===== src/rtl/instr_fetch_unit_if.sv =====
// Fetch-unit bundle: PC feedback, imem request/response channel and decode-side buffer head.
interface instr_fetch_unit_if #(
  parameter int unsigned size = 32
);
  logic [size-1:0] pc;
  logic            branch;
  logic [size-1:0] pc_4;
  logic            imem_req_valid;
  logic            imem_req_ready;
  logic [size-1:0] imem_addr;
  logic            imem_rsp_valid;
  logic [size-1:0] imem_rsp_data;
  logic            id_valid;
  logic            id_ready;
  logic [size-1:0] id_instr;
  logic [size-1:0] id_pc;

  // Fetch-unit view
  modport master (
    input  pc, branch, imem_req_ready, imem_rsp_valid, imem_rsp_data, id_ready,
    output pc_4, imem_req_valid, imem_addr, id_valid, id_instr, id_pc
  );

  // Environment view (PC register, instruction memory, decode)
  modport slave (
    output pc, branch, imem_req_ready, imem_rsp_valid, imem_rsp_data, id_ready,
    input  pc_4, imem_req_valid, imem_addr, id_valid, id_instr, id_pc
  );
endinterface


===== src/rtl/instr_fetch_unit.sv =====
// Instruction fetch unit: issues credit-limited imem requests for the current pc,
// pairs in-order responses with their request pc and buffers them for decode.
// A taken branch flushes the buffer and discards responses still in flight.
module instr_fetch_unit #(
  parameter int unsigned size      = 32,
  parameter int unsigned BUF_DEPTH = 2
) (
  input logic                clk,
  input logic                reset,
  instr_fetch_unit_if.master bus
);
  localparam int unsigned PTR_W = (BUF_DEPTH > 1) ? $clog2(BUF_DEPTH) : 1;
  localparam int unsigned CNT_W = PTR_W + 1;
  localparam int unsigned SUM_W = CNT_W + 1;

  typedef enum logic [1:0] {S_IDLE, S_RUN, S_DRAIN} state_e;

  state_e             state_q, state_d;
  logic [CNT_W-1:0]   out_q, out_d;
  logic [CNT_W-1:0]   occ_q, occ_d;
  logic [CNT_W-1:0]   drop_q, drop_d;
  logic [PTR_W-1:0]   rd_q, rd_d, wr_q, wr_d;
  logic [PTR_W-1:0]   tag_rd_q, tag_rd_d, tag_wr_q, tag_wr_d;

  logic [size-1:0]    buf_pc_q    [BUF_DEPTH];
  logic [size-1:0]    buf_instr_q [BUF_DEPTH];
  logic [size-1:0]    tag_pc_q    [BUF_DEPTH];

  logic [SUM_W-1:0]   inflight;
  logic               req_valid;
  logic               accept;
  logic               rsp_ok;
  logic               stale;
  logic               push;
  logic               pop;
  logic               head_valid;

  assign inflight   = SUM_W'(out_q) + SUM_W'(occ_q);
  assign head_valid = (occ_q != '0);

  // Handshake qualification; responses with nothing outstanding are ignored
  always_comb begin
    req_valid = (state_q == S_RUN) && !bus.branch && (inflight < SUM_W'(BUF_DEPTH));
    accept    = req_valid && bus.imem_req_ready;
    rsp_ok    = bus.imem_rsp_valid && (out_q != '0);
    stale     = bus.branch || (state_q == S_DRAIN);
    push      = rsp_ok && !stale;
    pop       = head_valid && bus.id_ready;
  end

  // State, counters and queue pointers
  always_ff @(posedge clk or negedge reset) begin
    if (!reset) begin
      state_q  <= S_IDLE;
      out_q    <= '0;
      occ_q    <= '0;
      drop_q   <= '0;
      rd_q     <= '0;
      wr_q     <= '0;
      tag_rd_q <= '0;
      tag_wr_q <= '0;
    end else begin
      state_q  <= state_d;
      out_q    <= out_d;
      occ_q    <= occ_d;
      drop_q   <= drop_d;
      rd_q     <= rd_d;
      wr_q     <= wr_d;
      tag_rd_q <= tag_rd_d;
      tag_wr_q <= tag_wr_d;
    end
  end

  // Next-state: FSM, outstanding/occupancy bookkeeping and branch flush
  always_comb begin
    state_d  = state_q;
    out_d    = out_q + CNT_W'(accept) - CNT_W'(rsp_ok);
    occ_d    = occ_q + CNT_W'(push) - CNT_W'(pop);
    drop_d   = drop_q;
    rd_d     = pop  ? rd_q + PTR_W'(1) : rd_q;
    wr_d     = push ? wr_q + PTR_W'(1) : wr_q;
    tag_rd_d = push   ? tag_rd_q + PTR_W'(1) : tag_rd_q;
    tag_wr_d = accept ? tag_wr_q + PTR_W'(1) : tag_wr_q;

    if (bus.branch) begin
      occ_d    = '0;
      rd_d     = '0;
      wr_d     = '0;
      tag_rd_d = '0;
      tag_wr_d = '0;
    end

    case (state_q)
      S_IDLE: state_d = S_RUN;
      S_RUN: begin
        if (bus.branch && (out_d != '0)) begin
          state_d = S_DRAIN;
          drop_d  = out_d;
        end
      end
      S_DRAIN: begin
        if (rsp_ok) begin
          drop_d = drop_q - CNT_W'(1);
          if (drop_q == CNT_W'(1)) state_d = S_RUN;
        end
      end
      default: state_d = S_IDLE;
    endcase
  end

  // Tag queue and fetch buffer storage (contents qualified by pointers/occupancy)
  always_ff @(posedge clk) begin
    if (accept) tag_pc_q[tag_wr_q] <= bus.pc;
    if (push) begin
      buf_pc_q[wr_q]    <= tag_pc_q[tag_rd_q];
      buf_instr_q[wr_q] <= bus.imem_rsp_data;
    end
  end

  assign bus.imem_req_valid = req_valid;
  assign bus.imem_addr      = {bus.pc[size-1:2], 2'b00};
  assign bus.pc_4           = accept ? bus.pc + size'(4) : bus.pc;
  assign bus.id_valid       = head_valid;
  assign bus.id_pc          = head_valid ? buf_pc_q[rd_q]    : '0;
  assign bus.id_instr       = head_valid ? buf_instr_q[rd_q] : '0;
endmodule


===== src/flat_wrapper.sv =====
// flat-port wrapper written by rule: the top's interface ports become plain ports
module instr_fetch_unit_flat 
#(
  parameter int unsigned size      = 32,
  parameter int unsigned BUF_DEPTH = 2
)
  (clk, reset, bus_pc, bus_branch, bus_imem_req_ready, bus_imem_rsp_valid, bus_imem_rsp_data, bus_id_ready, bus_pc_4, bus_imem_req_valid, bus_imem_addr, bus_id_valid, bus_id_instr, bus_id_pc);
  instr_fetch_unit_if #(.size(size)) bus_i ();
  input logic clk;
  input logic reset;
  input wire logic [$bits(bus_i.pc)-1:0] bus_pc;
  input wire logic [$bits(bus_i.branch)-1:0] bus_branch;
  input wire logic [$bits(bus_i.imem_req_ready)-1:0] bus_imem_req_ready;
  input wire logic [$bits(bus_i.imem_rsp_valid)-1:0] bus_imem_rsp_valid;
  input wire logic [$bits(bus_i.imem_rsp_data)-1:0] bus_imem_rsp_data;
  input wire logic [$bits(bus_i.id_ready)-1:0] bus_id_ready;
  output wire logic [$bits(bus_i.pc_4)-1:0] bus_pc_4;
  output wire logic [$bits(bus_i.imem_req_valid)-1:0] bus_imem_req_valid;
  output wire logic [$bits(bus_i.imem_addr)-1:0] bus_imem_addr;
  output wire logic [$bits(bus_i.id_valid)-1:0] bus_id_valid;
  output wire logic [$bits(bus_i.id_instr)-1:0] bus_id_instr;
  output wire logic [$bits(bus_i.id_pc)-1:0] bus_id_pc;
  assign bus_i.pc = bus_pc;
  assign bus_i.branch = bus_branch;
  assign bus_i.imem_req_ready = bus_imem_req_ready;
  assign bus_i.imem_rsp_valid = bus_imem_rsp_valid;
  assign bus_i.imem_rsp_data = bus_imem_rsp_data;
  assign bus_i.id_ready = bus_id_ready;
  assign bus_pc_4 = bus_i.pc_4;
  assign bus_imem_req_valid = bus_i.imem_req_valid;
  assign bus_imem_addr = bus_i.imem_addr;
  assign bus_id_valid = bus_i.id_valid;
  assign bus_id_instr = bus_i.id_instr;
  assign bus_id_pc = bus_i.id_pc;
  instr_fetch_unit #(.size(size), .BUF_DEPTH(BUF_DEPTH)) u_core (.clk(clk), .reset(reset), .bus(bus_i));
endmodule

===== config.mk =====
export PLATFORM = asap7
export DESIGN_NAME = instr_fetch_unit_flat
export DESIGN_NICKNAME = d
export VERILOG_FILES = /design/src/rtl/instr_fetch_unit_if.sv /design/src/rtl/instr_fetch_unit.sv /design/src/flat_wrapper.sv
export SDC_FILE = /design/constraint.sdc
export NUM_CORES = 1
export LEC_CHECK = 0
export ABC_CLOCK_PERIOD_IN_PS = 180
export BUFFER_PORTS_ARGS = -buffer_cell BUFx4_ASAP7_75t_R
export CORE_MARGIN = 1.5
export CORE_UTILIZATION = 40
export CORNER = BC
export CTS_CLUSTER_DIAMETER = 8
export DETAILED_ROUTE_END_ITERATION = 10
export PLACE_DENSITY = 0.73
export SLEW_MARGIN = 30
export SYNTH_ARGS = -nofsm -noshare
export SYNTH_HDL_FRONTEND = slang
export SYNTH_SLANG_ARGS = --single-unit

===== constraint.sdc =====
# times in ps, capacitances in fF
create_clock -name clk -period 180 [get_ports clk]
set_input_delay 9 -clock clk [delete_from_list [all_inputs] [get_ports clk]]
set_output_delay 9 -clock clk [all_outputs]
set_load 2 [all_outputs]

==> results of run 1 <==
-- worst max-delay path, cell delays in order (launching register included) --
cell	delay (ps)
DFFASRHQNx1	46
INVx2	11
OA211x2	26
BUFx3	16
AND4x2	31
AND5x2	26
XOR2x2	25
BUFx6f	12
-- report_power, final --
group | internal [mW] | switching [mW]
clock network | 0.797 | 0.639
logic | 3.11 | 1.95
registers | 3.22 | 0.980
-- cell usage in the layout (no fill, tap or decap), drive strengths merged, types with 28 or more instances in the layout --
master / count
DFFHQN: 192
OA211: 66
INV: 107
XOR2: 28
NOR2: 100
OA21: 97
NAND2: 202
OAI21: 35
AO21: 103
BUF: 691
-- per-layer routing --
layer	part of all wire, %	vias to the layer above	routed length (microns)
M1	-	4830	-
M2	35	6748	1460
M3	52	779	2190
M4	11	125	486
M5	2.3	0	97
M6	0	0	0
M7	0	-	0
-- kinds of logic (layout without fill, tap and decap cells) --
group | count (synthesis) | count (layout)
flops | 204 | 204
simple gates | 371 | 377
other cells | 2 | 14
compound gates | 307 | 307
xor+xnor | 35 | 35
buf+inv | 218 | 798
-- final cells by class --
class / instances / area (sq um)
inverters: 104 / 4.61
tie cells: 14 / 0.612
multi-input cells: 719 / 86.3
well taps: 140 / 4.08
clock inverters: 3 / 0.277
clock buffers: 43 / 5.89
repair buffers: 648 / 72.6
flip-flops and latches: 204 / 60.5
fillers: 1407 / 126
-- worst max-delay path by stage --
stage | slack [ps] | depth (start not counted) | endpoint
global placement | -27 | 7 | bus_pc_4[27]
floorplan | -19 | 8 | u_core.buf_pc_q[1][0]
CTS | -101 | 7 | bus_pc_4[26]
global route | -103 | 8 | bus_pc_4[15]
finish | -95 | 7 | bus_pc_4[26]
detailed placement | -27 | 6 | u_core.buf_pc_q[1][27]
-- metrics by stage --
step	hold slack, ps	util, %	TNS [ps]	total power, mW	worst slack, ps
after global routing	0.958	65.0	-11713	11.0	-103
after floorplan	-7.90	-	-2641	7.20	-19.4
final	1.38	65.0	-10402	10.7	-95.4
after CTS	0.165	64.2	-9342	10.5	-101
after detailed placement	18.3	49.4	-3513	7.85	-27.3
after global placement	18.5	49.4	-3309	7.79	-27.0
-- synth_stat cells (all sizes together), types with 2 or more instances --
| cell | number |
|---|---|
| XOR2 | 28 |
| AND2 | 10 |
| NOR2 | 100 |
| AND3 | 25 |
| DFFHQN | 192 |
| OAI21 | 35 |
| AO221 | 2 |
| OA21 | 97 |
| OA211 | 66 |
| AO21 | 103 |
| BUF | 114 |
| AND5 | 6 |
| NAND2 | 201 |
| OR3 | 2 |
| AND4 | 25 |
| INV | 104 |
| XNOR2 | 7 |
| OR4 | 2 |
| DFFASRHQN | 12 |
-- flip-flops by register name, indices dropped and copies added (netlist names), 2 cells and up --
signal	cells
u_core.buf_instr_q	64
u_core.buf_pc_q	64
u_core.drop_q	2
u_core.occ_q	2
u_core.out_q	2
u_core.state_q	2
u_core.tag_pc_q	64
-- what timing repair did --
item,CTS,global route
endpoints found under the hold margin,149,1
hold buffers,253,1
gates cloned,55,1
resized for setup,453,71
setup buffers,44,15
setup endpoints to repair,282,297
pin swaps,111,88
==> impl_metrics.xml, run 1 <==
<?xml version="1.0" encoding="UTF-8"?>
<metrics>
  <group name="floorplan">
    <metric name="core_area" unit="sq um">361</metric>
    <metric name="top_level_ports" unit="">200</metric>
    <metric name="placementRows" unit="">70</metric>
    <metric name="fp.dieW" unit="microns">22.1</metric>
    <metric name="design.die.area" unit="sq um">491</metric>
    <metric name="die_outline_height" unit="microns">22.1</metric>
    <metric name="start_util" unit="%">40.6</metric>
  </group>
  <group name="place">
    <metric name="portBuffers" unit="">197</metric>
    <metric name="numPlacedInstances" unit="">1476</metric>
    <metric name="routabilityCongestion" unit="">0.552</metric>
    <metric name="detailed_place.area" unit="sq um">179</metric>
    <metric name="hpwlAfterDp" unit="mm">2.34</metric>
  </group>
  <group name="clock_tree">
    <metric name="cts_buffers" unit="">25</metric>
    <metric name="cts_tree" unit="">built</metric>
    <metric name="worstSkewPairLatency" unit="ps">72</metric>
    <metric name="cts.htree.levels" unit="">1</metric>
    <metric name="cts_root_buffer" unit="">BUFx4</metric>
    <metric name="path_clk_slew" unit="ps">12</metric>
    <metric name="clock_sinks" unit="">204</metric>
    <metric name="clockBufferDepth" unit="">3</metric>
  </group>
  <group name="setup_path">
    <metric name="cp_max_fo" unit="">4</metric>
    <metric name="timing.critical_path.from" unit="">u_core.state_q[0]</metric>
    <metric name="timing_worst_setup_path_type" unit="">flip-flop to output port</metric>
    <metric name="arrival_time_at_the_worst_endpoint" unit="ps">266</metric>
    <metric name="ff2ff_path_depth" unit="">10</metric>
    <metric name="cp.required" unit="ps">171</metric>
    <metric name="worst_setup_path_start_kind" unit="">flip-flop</metric>
    <metric name="r2r_end" unit="">u_core.tag_pc_q[1][31]</metric>
    <metric name="worst_r2r_startpoint" unit="">u_core.state_q[0]</metric>
    <metric name="setup.worst_path.end_class" unit="">output port</metric>
    <metric name="reg2reg_setup_slack" unit="ps">-37</metric>
  </group>
  <group name="logic_synthesis">
    <metric name="synth_async_sr_flop_share" unit="%">5.88</metric>
    <metric name="yosysUniqueCellTypes" unit="">36</metric>
    <metric name="simple_gate_share_of_the_synthesized_area" unit="%">22.8</metric>
    <metric name="largest_family_of_logic_cells_by_synthesized_area" unit="">simple AND/OR/NAND/NOR gates</metric>
    <metric name="synthesis.yosys.warnings" unit="">1</metric>
    <metric name="syn_area_per_cell" unit="sq um">0.129</metric>
    <metric name="synth_compound_area_share" unit="%">21.6</metric>
    <metric name="ys_ff_latch" unit="">204</metric>
    <metric name="synthDominantAreaCellType" unit="">DFFHQNx1</metric>
    <metric name="synthDominantCellAreaShare" unit="%">38.2</metric>
    <metric name="fraction_of_the_mapped_netlist_area_in_adder_cells" unit="%">0</metric>
    <metric name="synth_xor_area_share" unit="%">3.90</metric>
    <metric name="synthTopCellsByArea" unit="">DFFHQNx1, NAND2x1, OA21x2, AO21x1, NOR2x1</metric>
    <metric name="synth_seq_area_share" unit="%">41.3</metric>
    <metric name="most_used_dff_post_synth" unit="">DFFHQNx1</metric>
    <metric name="synthesis.area" unit="sq um">147</metric>
    <metric name="syn_inst" unit="">1137</metric>
  </group>
  <group name="routing">
    <metric name="route.detailed.vias_per_inst" unit="">6.66</metric>
    <metric name="route.detailed.drc" unit="">0</metric>
    <metric name="routed_wirelength" unit="mm">4.24</metric>
    <metric name="firstDrtPassIters" unit="">4</metric>
    <metric name="antenna_violating_nets_post_route" unit="">0</metric>
    <metric name="detail_route.wl_per_cell" unit="microns">2.26</metric>
    <metric name="initialDrtViolationCount" unit="">194</metric>
    <metric name="detailroute.via_count" unit="">12482</metric>
  </group>
  <group name="global_route">
    <metric name="wire_length_of_the_first_global_routing_pass" unit="mm">6.50</metric>
    <metric name="gr-total-overflow" unit="">0</metric>
    <metric name="grt_start_max_net_pins" unit="">19</metric>
    <metric name="first_global_vias" unit="">12103</metric>
    <metric name="grt.m4_usage" unit="%">3.83</metric>
    <metric name="grt.m2_usage" unit="%">21.7</metric>
    <metric name="groute.layer.m3.usage" unit="%">22.5</metric>
    <metric name="grt_most_used_layer" unit="">M3</metric>
    <metric name="grt_use_total" unit="%">10.3</metric>
  </group>
  <group name="sta">
    <metric name="report.final.slew_viol_count" unit="">0</metric>
    <metric name="grt_setup_unrepaired" unit="">yes</metric>
    <metric name="max-slew-margin-rel" unit="%">82.5</metric>
    <metric name="finClkSkew" unit="ps">5.25</metric>
    <metric name="timing.fmax" unit="MHz">3630</metric>
    <metric name="fin_ws" unit="ps">-95.4</metric>
    <metric name="finalCritPeriodShare" unit="%">153</metric>
    <metric name="finalSetupViolations" unit="">295</metric>
    <metric name="tightestPinTransition" unit="ps">55.9</metric>
    <metric name="fin_crit" unit="ps">275</metric>
    <metric name="timing_hold_violations_final" unit="">0</metric>
  </group>
  <group name="final_layout">
    <metric name="fraction_of_layout_instances_using_a_drive_strength_above_1" unit="%">66.4</metric>
    <metric name="design_area" unit="sq um">235</metric>
    <metric name="area_growth" unit="%">60.1</metric>
    <metric name="diodes" unit="">0</metric>
    <metric name="layout.nets" unit="">1786</metric>
    <metric name="layout.cells.non_filler" unit="">1875</metric>
  </group>
  <group name="power">
    <metric name="p_leak" unit="nW">184</metric>
    <metric name="power_density" unit="nW/um^2">45600</metric>
    <metric name="vdd.ir_drop.worst" unit="mV">11.4</metric>
  </group>
  <group name="status">
    <metric name="failing_checks" unit="">negative setup slack</metric>
    <metric name="outcome" unit="">finished, violations left</metric>
  </group>
  <group name="flow_run">
    <metric name="maxCapViolations" unit="">0</metric>
  </group>
  <group name="worst_hold_path">
    <metric name="min_path_type" unit="">input port to async pin</metric>
  </group>
</metrics>
No activity file was read; power rests on OpenSTA's default activity.
==> inputs of run 2 (changes only) <==
--- a/config.mk
+++ b/config.mk
@@ -6,13 +6,14 @@
 export NUM_CORES = 1
 export LEC_CHECK = 0
 export ABC_CLOCK_PERIOD_IN_PS = 180
-export BUFFER_PORTS_ARGS = -buffer_cell BUFx4_ASAP7_75t_R
 export CORE_MARGIN = 1.5
 export CORE_UTILIZATION = 40
 export CORNER = BC
 export CTS_CLUSTER_DIAMETER = 8
 export DETAILED_ROUTE_END_ITERATION = 10
-export PLACE_DENSITY = 0.73
+export DONT_BUFFER_PORTS = 1
+export PLACE_DENSITY = 0.68
+export RECOVER_POWER = 50
 export SLEW_MARGIN = 30
 export SYNTH_ARGS = -nofsm -noshare
 export SYNTH_HDL_FRONTEND = slang
==> run 2 against run 1 <==
Clock skew rose by 2.3 ps. Die area unchanged. The flow still finishes with violations (negative setup slack). Highest routed layer unchanged. Largest power group unchanged. Maximum frequency is 0.24% lower. Clock-buffer cell count unchanged. Combinational power fell by 15%.
==> impl_metrics.xml, run 2 (same netlist as run 1, synthesis figures left out) <==
<?xml version="1.0" encoding="UTF-8"?>
<metrics>
  <group name="status">
    <metric name="outcome" unit="">finished, violations left</metric>
    <metric name="failing_checks" unit="">negative setup slack</metric>
  </group>
  <group name="power">
    <metric name="design_power_total" unit="mW">9.86</metric>
    <metric name="vdd.ir_drop.worst" unit="mV">11.8</metric>
    <metric name="p_leak" unit="nW">152</metric>
    <metric name="p_int" unit="mW">6.61</metric>
    <metric name="share_clk_of_total_power" unit="%">15.1</metric>
    <metric name="power_density" unit="nW/um^2">46800</metric>
    <metric name="combPwrFrac" unit="%">43.5</metric>
    <metric name="seq_power_share" unit="%">41.4</metric>
    <metric name="p_sw_share" unit="%">33.0</metric>
    <metric name="switching_power" unit="mW">3.25</metric>
  </group>
  <group name="setup_path">
    <metric name="arrival_time_at_the_worst_endpoint" unit="ps">267</metric>
    <metric name="cp_max_fo" unit="">5</metric>
    <metric name="setup.worst_path.end_class" unit="">output port</metric>
    <metric name="worst_setup_path_start_kind" unit="">flip-flop</metric>
    <metric name="slowest_delay" unit="ps">51</metric>
    <metric name="cp_slowest_cell" unit="">DFFASRHQNx1</metric>
    <metric name="timing_worst_setup_path_type" unit="">flip-flop to output port</metric>
    <metric name="cp.required" unit="ps">171</metric>
    <metric name="path_cells" unit="">INVx2 -&gt; OA211x2 -&gt; BUFx3 -&gt; AND4x2 -&gt; AND5x2 -&gt; XOR2x2</metric>
  </group>
  <group name="sta">
    <metric name="final.hold.worst_slack" unit="ps">5.42</metric>
    <metric name="grt_setup_unrepaired" unit="">yes</metric>
    <metric name="setup-tns-final" unit="ps">-11065</metric>
    <metric name="timing.fmax" unit="MHz">3620</metric>
    <metric name="max-slew-margin-rel" unit="%">80.3</metric>
    <metric name="tightestPinTransition" unit="ps">62.9</metric>
    <metric name="finalCritPeriodShare" unit="%">153</metric>
    <metric name="finClkSkew" unit="ps">7.57</metric>
    <metric name="fin_ws" unit="ps">-96.1</metric>
    <metric name="timing_hold_violations_final" unit="">0</metric>
    <metric name="fin_crit" unit="ps">276</metric>
    <metric name="finalSetupViolations" unit="">295</metric>
    <metric name="report.final.slew_viol_count" unit="">0</metric>
  </group>
  <group name="final_layout">
    <metric name="diodes" unit="">0</metric>
    <metric name="fillerInstances" unit="">1561</metric>
    <metric name="reg.largest.list" unit="">u_core.buf_instr_q (64), u_core.buf_pc_q (64), u_core.tag_pc_q (64)</metric>
    <metric name="fraction_of_layout_instances_using_a_drive_strength_above_1" unit="%">59.1</metric>
    <metric name="layout.nets" unit="">1695</metric>
    <metric name="area_growth" unit="%">43.7</metric>
    <metric name="top_library_cells_by_usage_in_the_layout_fill_and_taps_aside" unit="">BUFx2, DFFHQNx1, NAND2x1</metric>
    <metric name="final_common_cell" unit="">BUFx2</metric>
  </group>
  <group name="routing">
    <metric name="routed_wirelength" unit="mm">4.02</metric>
    <metric name="detail_route.wl_per_cell" unit="microns">2.25</metric>
    <metric name="firstDrtPassIters" unit="">4</metric>
    <metric name="antenna_violating_nets_post_route" unit="">0</metric>
    <metric name="initialDrtViolationCount" unit="">293</metric>
    <metric name="route.detailed.vias_per_inst" unit="">6.69</metric>
    <metric name="route.detailed.drc" unit="">0</metric>
    <metric name="detailroute.via_count" unit="">11916</metric>
  </group>
  <group name="global_route">
    <metric name="gr-total-overflow" unit="">0</metric>
    <metric name="grt_start_max_net_pins" unit="">23</metric>
    <metric name="first_global_vias" unit="">10385</metric>
    <metric name="grt_use_total" unit="%">8.95</metric>
    <metric name="wire_length_of_the_first_global_routing_pass" unit="mm">5.64</metric>
  </group>
  <group name="place">
    <metric name="routabilityCongestion" unit="">0.550</metric>
    <metric name="portBuffers" unit="">0</metric>
    <metric name="hpwlAfterDp" unit="mm">2.18</metric>
  </group>
  <group name="clock_tree">
    <metric name="clockBufferDepth" unit="">3</metric>
    <metric name="cts_tree" unit="">built</metric>
    <metric name="cts.htree.levels" unit="">1</metric>
    <metric name="clock_sinks" unit="">204</metric>
    <metric name="cts_buffers" unit="">25</metric>
    <metric name="path_clk_slew" unit="ps">12</metric>
    <metric name="cts_root_buffer" unit="">BUFx4</metric>
    <metric name="worstSkewPairLatency" unit="ps">75</metric>
  </group>
  <group name="flow_run">
    <metric name="maxCapViolations" unit="">0</metric>
  </group>
  <group name="floorplan">
    <metric name="design.die.area" unit="sq um">491</metric>
    <metric name="fp.dieW" unit="microns">22.1</metric>
    <metric name="core_area" unit="sq um">361</metric>
    <metric name="placementRows" unit="">70</metric>
    <metric name="top_level_ports" unit="">200</metric>
    <metric name="start_util" unit="%">40.6</metric>
    <metric name="die_outline_height" unit="microns">22.1</metric>
  </group>
  <group name="worst_hold_path">
    <metric name="min_path_type" unit="">input port to flip-flop</metric>
  </group>
</metrics>
==> run 2: final cells by class <==
cell class / count / area, sq um / area share, %
well taps: 140 / 4.08 / 1.94
tie cells: 14 / 0.612 / 0.290
repair buffers: 559 / 53.9 / 25.6
clock buffers: 43 / 6.25 / 2.97
flip-flops and latches: 204 / 60.5 / 28.7
multi-input cells: 717 / 80.6 / 38.3
clock inverters: 1 / 0.117 / 0.0553
inverters: 104 / 4.61 / 2.19
==> run 2: power by group through the flow <==
stage	Sequential (mW)	Clock, mW	Combinational (mW)
2_1_floorplan	4.03	0	3.17
3_3_place_gp	4.08	0	3.32
3_5_place_dp	4.09	0	3.36
4_1_cts	4.06	1.51	4.01
5_1_grt	4.13	1.56	4.48
6_report	4.08	1.49	4.29
==> run 2: per-layer routing <==
layer | share of wire (%) | track usage (%) | vias up | routed length [microns]
M1 | - | - | 4644 | -
M2 | 36 | 19.4 | 6425 | 1450
M3 | 50 | 18.9 | 691 | 2020
M4 | 10 | 3.45 | 156 | 414
M5 | 3.3 | 1.63 | 0 | 131
M6 | 0 | 0 | 0 | 0
M7 | 0 | 0 | - | 0
==> run 2: stage by stage <==
step	std cells	setup slack, ps	area, sq um	utilization [%]
final	1782	-96.1	211	58.3
after global routing	1782	-104	211	58.3
after CTS	1637	-94.6	197	54.5
after global placement	1251	-29.0	156	43.2
after detailed placement	1251	-31.7	156	43.2
after floorplan	1149	-19.4	157	-
==> run 2: timing repair <==
action,CTS,global route
setup buffers,30,12
hold buffers,275,135
gates cloned,37,8
resized for setup,143,75
pin swaps,44,57
setup endpoints to repair,261,296
hold endpoints to repair,184,90
==> run 2: final timing paths <==
kind                       cells past startpoint  slack (ps)                   endpoint                   from
setup / recovery                               6         -96               bus_pc_4[26]      u_core.state_q[0]
hold / removal                                 6           5  u_core.buf_instr_q[1][27]             bus_branch
setup reg to reg                               9         -48            u_core.tag_wr_q      u_core.state_q[0]
hold reg to reg                                1          35      u_core.tag_pc_q[0][5]  u_core.tag_pc_q[0][5]
max in group asynchronous                      7         157           u_core.drop_q[1]                  reset
min in group asynchronous                      7           7          u_core.state_q[1]                  reset
==> run 2: worst max-delay path, delay by kind of cell (launching register included) <==
family	cells	cell delay [ps]
xor gates and xnor gates	1	27
buffers and inverters	2	27
DFF	1	51
and+or+nand+nor	2	58
AOI/OAI and AO/OA	1	28
==> inputs of run 3 (changes only) <==
--- a/config.mk
+++ b/config.mk
@@ -5,8 +5,9 @@
 export SDC_FILE = /design/constraint.sdc
 export NUM_CORES = 1
 export LEC_CHECK = 0
+export ABC_AREA = 1
 export ABC_CLOCK_PERIOD_IN_PS = 180
-export CORE_MARGIN = 1.5
+export CORE_MARGIN = 1.2
 export CORE_UTILIZATION = 40
 export CORNER = BC
 export CTS_CLUSTER_DIAMETER = 8
==> run 3 against run 2 <==
The flow still finishes with violations (negative setup slack). Clock power increased by 7%. Final area rose by 0.15%. Sequential share of layout area about the same. Clock skew is 2.0 ps lower.
==> impl_metrics.xml, run 3 <==
<?xml version="1.0" encoding="UTF-8"?>
<metrics>
  <group name="status">
    <metric name="outcome" unit="">finished, violations left</metric>
    <metric name="failing_checks" unit="">negative setup slack</metric>
  </group>
  <group name="floorplan">
    <metric name="fp.dieW" unit="microns">21.8</metric>
    <metric name="placementRows" unit="">71</metric>
    <metric name="die_outline_height" unit="microns">21.8</metric>
    <metric name="design.die.area" unit="sq um">474</metric>
    <metric name="top_level_ports" unit="">200</metric>
    <metric name="core_area" unit="sq um">371</metric>
    <metric name="start_util" unit="%">40.5</metric>
  </group>
  <group name="logic_synthesis">
    <metric name="synth_async_sr_flop_share" unit="%">5.88</metric>
    <metric name="yosysUniqueCellTypes" unit="">33</metric>
    <metric name="synthesis.area" unit="sq um">150</metric>
    <metric name="synth_most_common_cell" unit="">NOR2x1</metric>
    <metric name="most_used_dff_post_synth" unit="">DFFHQNx1</metric>
    <metric name="synthDominantAreaCellType" unit="">DFFHQNx1</metric>
    <metric name="fraction_of_the_mapped_netlist_area_in_adder_cells" unit="%">0</metric>
    <metric name="synthDominantCellAreaShare" unit="%">37.3</metric>
    <metric name="synthesis.yosys.warnings" unit="">1</metric>
    <metric name="largest_family_of_logic_cells_by_synthesized_area" unit="">compound AO/OA/AOI/OAI gates</metric>
    <metric name="ys_ff_latch" unit="">204</metric>
    <metric name="syn_inst" unit="">1141</metric>
    <metric name="simple_gate_share_of_the_synthesized_area" unit="%">22.0</metric>
    <metric name="synth_common_cells" unit="">NOR2x1, DFFHQNx1, AO21x1</metric>
    <metric name="synth_compound_area_share" unit="%">24.7</metric>
    <metric name="synthTopCellsByArea" unit="">DFFHQNx1, NOR2x1, AO21x1, AO21x2, AOI21x1</metric>
    <metric name="synth_xor_area_share" unit="%">3.12</metric>
    <metric name="syn_area_per_cell" unit="sq um">0.132</metric>
    <metric name="synth_seq_area_share" unit="%">40.3</metric>
  </group>
  <group name="clock_tree">
    <metric name="clockBufferDepth" unit="">3</metric>
    <metric name="cts_root_buffer" unit="">BUFx4</metric>
    <metric name="cts.htree.levels" unit="">1</metric>
    <metric name="path_clk_slew" unit="ps">13</metric>
    <metric name="worstSkewPairLatency" unit="ps">72</metric>
    <metric name="clock_sinks" unit="">204</metric>
    <metric name="cts_tree" unit="">built</metric>
    <metric name="cts_buffers" unit="">25</metric>
  </group>
  <group name="global_route">
    <metric name="grt_most_used_layer" unit="">M2</metric>
    <metric name="wire_length_of_the_first_global_routing_pass" unit="mm">5.67</metric>
    <metric name="grt.m4_usage" unit="%">2.85</metric>
    <metric name="first_global_vias" unit="">10474</metric>
    <metric name="grt.m2_usage" unit="%">20.8</metric>
    <metric name="grt_use_total" unit="%">9.16</metric>
    <metric name="gr-total-overflow" unit="">0</metric>
    <metric name="grt_start_max_net_pins" unit="">67</metric>
    <metric name="groute.layer.m3.usage" unit="%">19.2</metric>
  </group>
  <group name="place">
    <metric name="hpwlAfterDp" unit="mm">2.09</metric>
    <metric name="detailed_place.area" unit="sq um">152</metric>
    <metric name="numPlacedInstances" unit="">1249</metric>
    <metric name="routabilityCongestion" unit="">0.558</metric>
    <metric name="portBuffers" unit="">0</metric>
  </group>
  <group name="sta">
    <metric name="max-slew-margin-rel" unit="%">45.2</metric>
    <metric name="finalSetupViolations" unit="">297</metric>
    <metric name="tightestPinTransition" unit="ps">175</metric>
    <metric name="finClkSkew" unit="ps">5.59</metric>
    <metric name="report.final.slew_viol_count" unit="">0</metric>
    <metric name="finalCritPeriodShare" unit="%">152</metric>
    <metric name="timing_hold_violations_final" unit="">0</metric>
    <metric name="timing.fmax" unit="MHz">3670</metric>
    <metric name="grt_setup_unrepaired" unit="">yes</metric>
    <metric name="fin_ws" unit="ps">-92.8</metric>
    <metric name="fin_crit" unit="ps">273</metric>
  </group>
  <group name="routing">
    <metric name="detail_route.wl_per_cell" unit="microns">2.25</metric>
    <metric name="route.detailed.drc" unit="">0</metric>
    <metric name="routed_wirelength" unit="mm">3.98</metric>
    <metric name="firstDrtPassIters" unit="">4</metric>
    <metric name="route.detailed.vias_per_inst" unit="">6.71</metric>
    <metric name="antenna_violating_nets_post_route" unit="">0</metric>
    <metric name="initialDrtViolationCount" unit="">174</metric>
    <metric name="detailroute.via_count" unit="">11874</metric>
  </group>
  <group name="power">
    <metric name="vdd.ir_drop.worst" unit="mV">13.1</metric>
    <metric name="p_leak" unit="nW">140</metric>
    <metric name="power_density" unit="nW/um^2">51500</metric>
  </group>
  <group name="final_layout">
    <metric name="top_library_cells_by_usage_in_the_layout_fill_and_taps_aside" unit="">BUFx2, DFFHQNx1, AO21x1</metric>
    <metric name="fraction_of_layout_instances_using_a_drive_strength_above_1" unit="%">56.1</metric>
    <metric name="area_growth" unit="%">40.5</metric>
    <metric name="final_core_util" unit="%">57.0</metric>
    <metric name="layout.nets" unit="">1680</metric>
    <metric name="fillerInstances" unit="">1564</metric>
    <metric name="layout.cells.non_filler" unit="">1769</metric>
    <metric name="diodes" unit="">0</metric>
    <metric name="final_common_cell" unit="">BUFx2</metric>
    <metric name="reg.largest.list" unit="">u_core.buf_instr_q (64), u_core.buf_pc_q (64), u_core.tag_pc_q (64)</metric>
    <metric name="design_area" unit="sq um">211</metric>
  </group>
  <group name="setup_path">
    <metric name="cp_max_fo" unit="">4</metric>
    <metric name="cp.required" unit="ps">171</metric>
    <metric name="worst_setup_path_start_kind" unit="">flip-flop</metric>
    <metric name="arrival_time_at_the_worst_endpoint" unit="ps">264</metric>
    <metric name="timing_worst_setup_path_type" unit="">flip-flop to output port</metric>
    <metric name="setup.worst_path.end_class" unit="">output port</metric>
  </group>
  <group name="worst_hold_path">
    <metric name="min_path_type" unit="">input port to flip-flop</metric>
  </group>
  <group name="flow_run">
    <metric name="maxCapViolations" unit="">0</metric>
  </group>
</metrics>
-- run 3: cell types whose count changed in the layout (fill, tap and decap cells not counted), sizes merged, moves of 9 or more --
| cell | delta |
|---|---|
| AO21 | +191 |
| NAND2 | -170 |
| NOR2 | +151 |
| OA21 | -91 |
| AOI21 | +70 |
| OA211 | -66 |
| INV | -32 |
| OAI21 | -27 |
| BUF | -21 |
| AND4 | -18 |
| NAND3 | +14 |
| XOR2 | -14 |
| NOR3 | +9 |
-- run 3: stage by stage --
step | hold slack, ps | power [mW] | worst slack (ps) | TNS (ps)
after floorplan | -7.90 | 7.57 | -14.1 | -2251
after global placement | -7.57 | 7.90 | -22.1 | -3255
after detailed placement | -7.64 | 7.93 | -23.5 | -3427
after CTS | -27.4 | 10.7 | -96.6 | -10327
after global routing | 1.74 | 11.2 | -105 | -12709
final | 5.78 | 10.9 | -92.8 | -10823
-- run 3: critical path: stages, from the launching register on --
cell,delay [ps]
DFFASRHQNx1,56
INVx2,15
NOR2x2,12
NAND2x2,14
NOR3x2,13
BUFx6f,19
NAND3x2,12
NOR3x1,17
NAND3x1,16
NAND2x1,12
-- run 3: worst paths after layout --
check	from	endpoint	slack [ps]	depth (start not counted)
max	u_core.state_q[1]	bus_pc_4[26]	-93	9
min reg2reg	u_core.tag_pc_q[0][22]	u_core.tag_pc_q[0][22]	49	2
max in group asynchronous	reset	u_core.state_q[0]	157	7
min	bus_id_ready	u_core.occ_q[1]	6	7
min in group asynchronous	reset	u_core.occ_q[1]	10	7
max reg2reg	u_core.state_q[1]	u_core.drop_q[0]	-35	10
-- run 3: cells by family after synthesis --
kind of cell,count (synthesis)
buffers and inverters,183
other,2
AO/OA/AOI/OAI,379
XOR/XNOR,29
AND/OR/NAND/NOR,344
flip-flops,204
-- run 3: final cells by class --
cell class	count	area, sq um	share of cell area (%)
Clock inverter	1	0.0729	0.0345
Tie cell	14	0.612	0.290
Multi-Input combinational cell	755	84.5	40.0
Tap cell	142	4.14	1.96
Timing Repair Buffer	538	51.1	24.2
Sequential cell	204	60.5	28.7
Inverter	72	3.32	1.57
Clock buffer	43	6.81	3.23
-- run 3: where the power goes --
part	internal, mW	switching, mW
clock	0.962	0.628
sequential	3.31	0.931
combinational	2.88	2.15
total	7.15	3.71
-- run 3: metal layers --
layer | wire length, microns | vias to the layer above
M1 | - | 4604
M2 | 1470 | 6438
M3 | 2030 | 689
M4 | 397 | 143
M5 | 85 | 0
M6 | 0 | 0
M7 | 0 | -
-- run 3: what timing repair did --
item	in CTS	in global routing
pin swaps	9	19
cloned	49	0
hold buffers	276	133
setup buffers	22	8
resized for setup	250	72
setup endpoints to repair	295	297
hold endpoints to repair	154	90
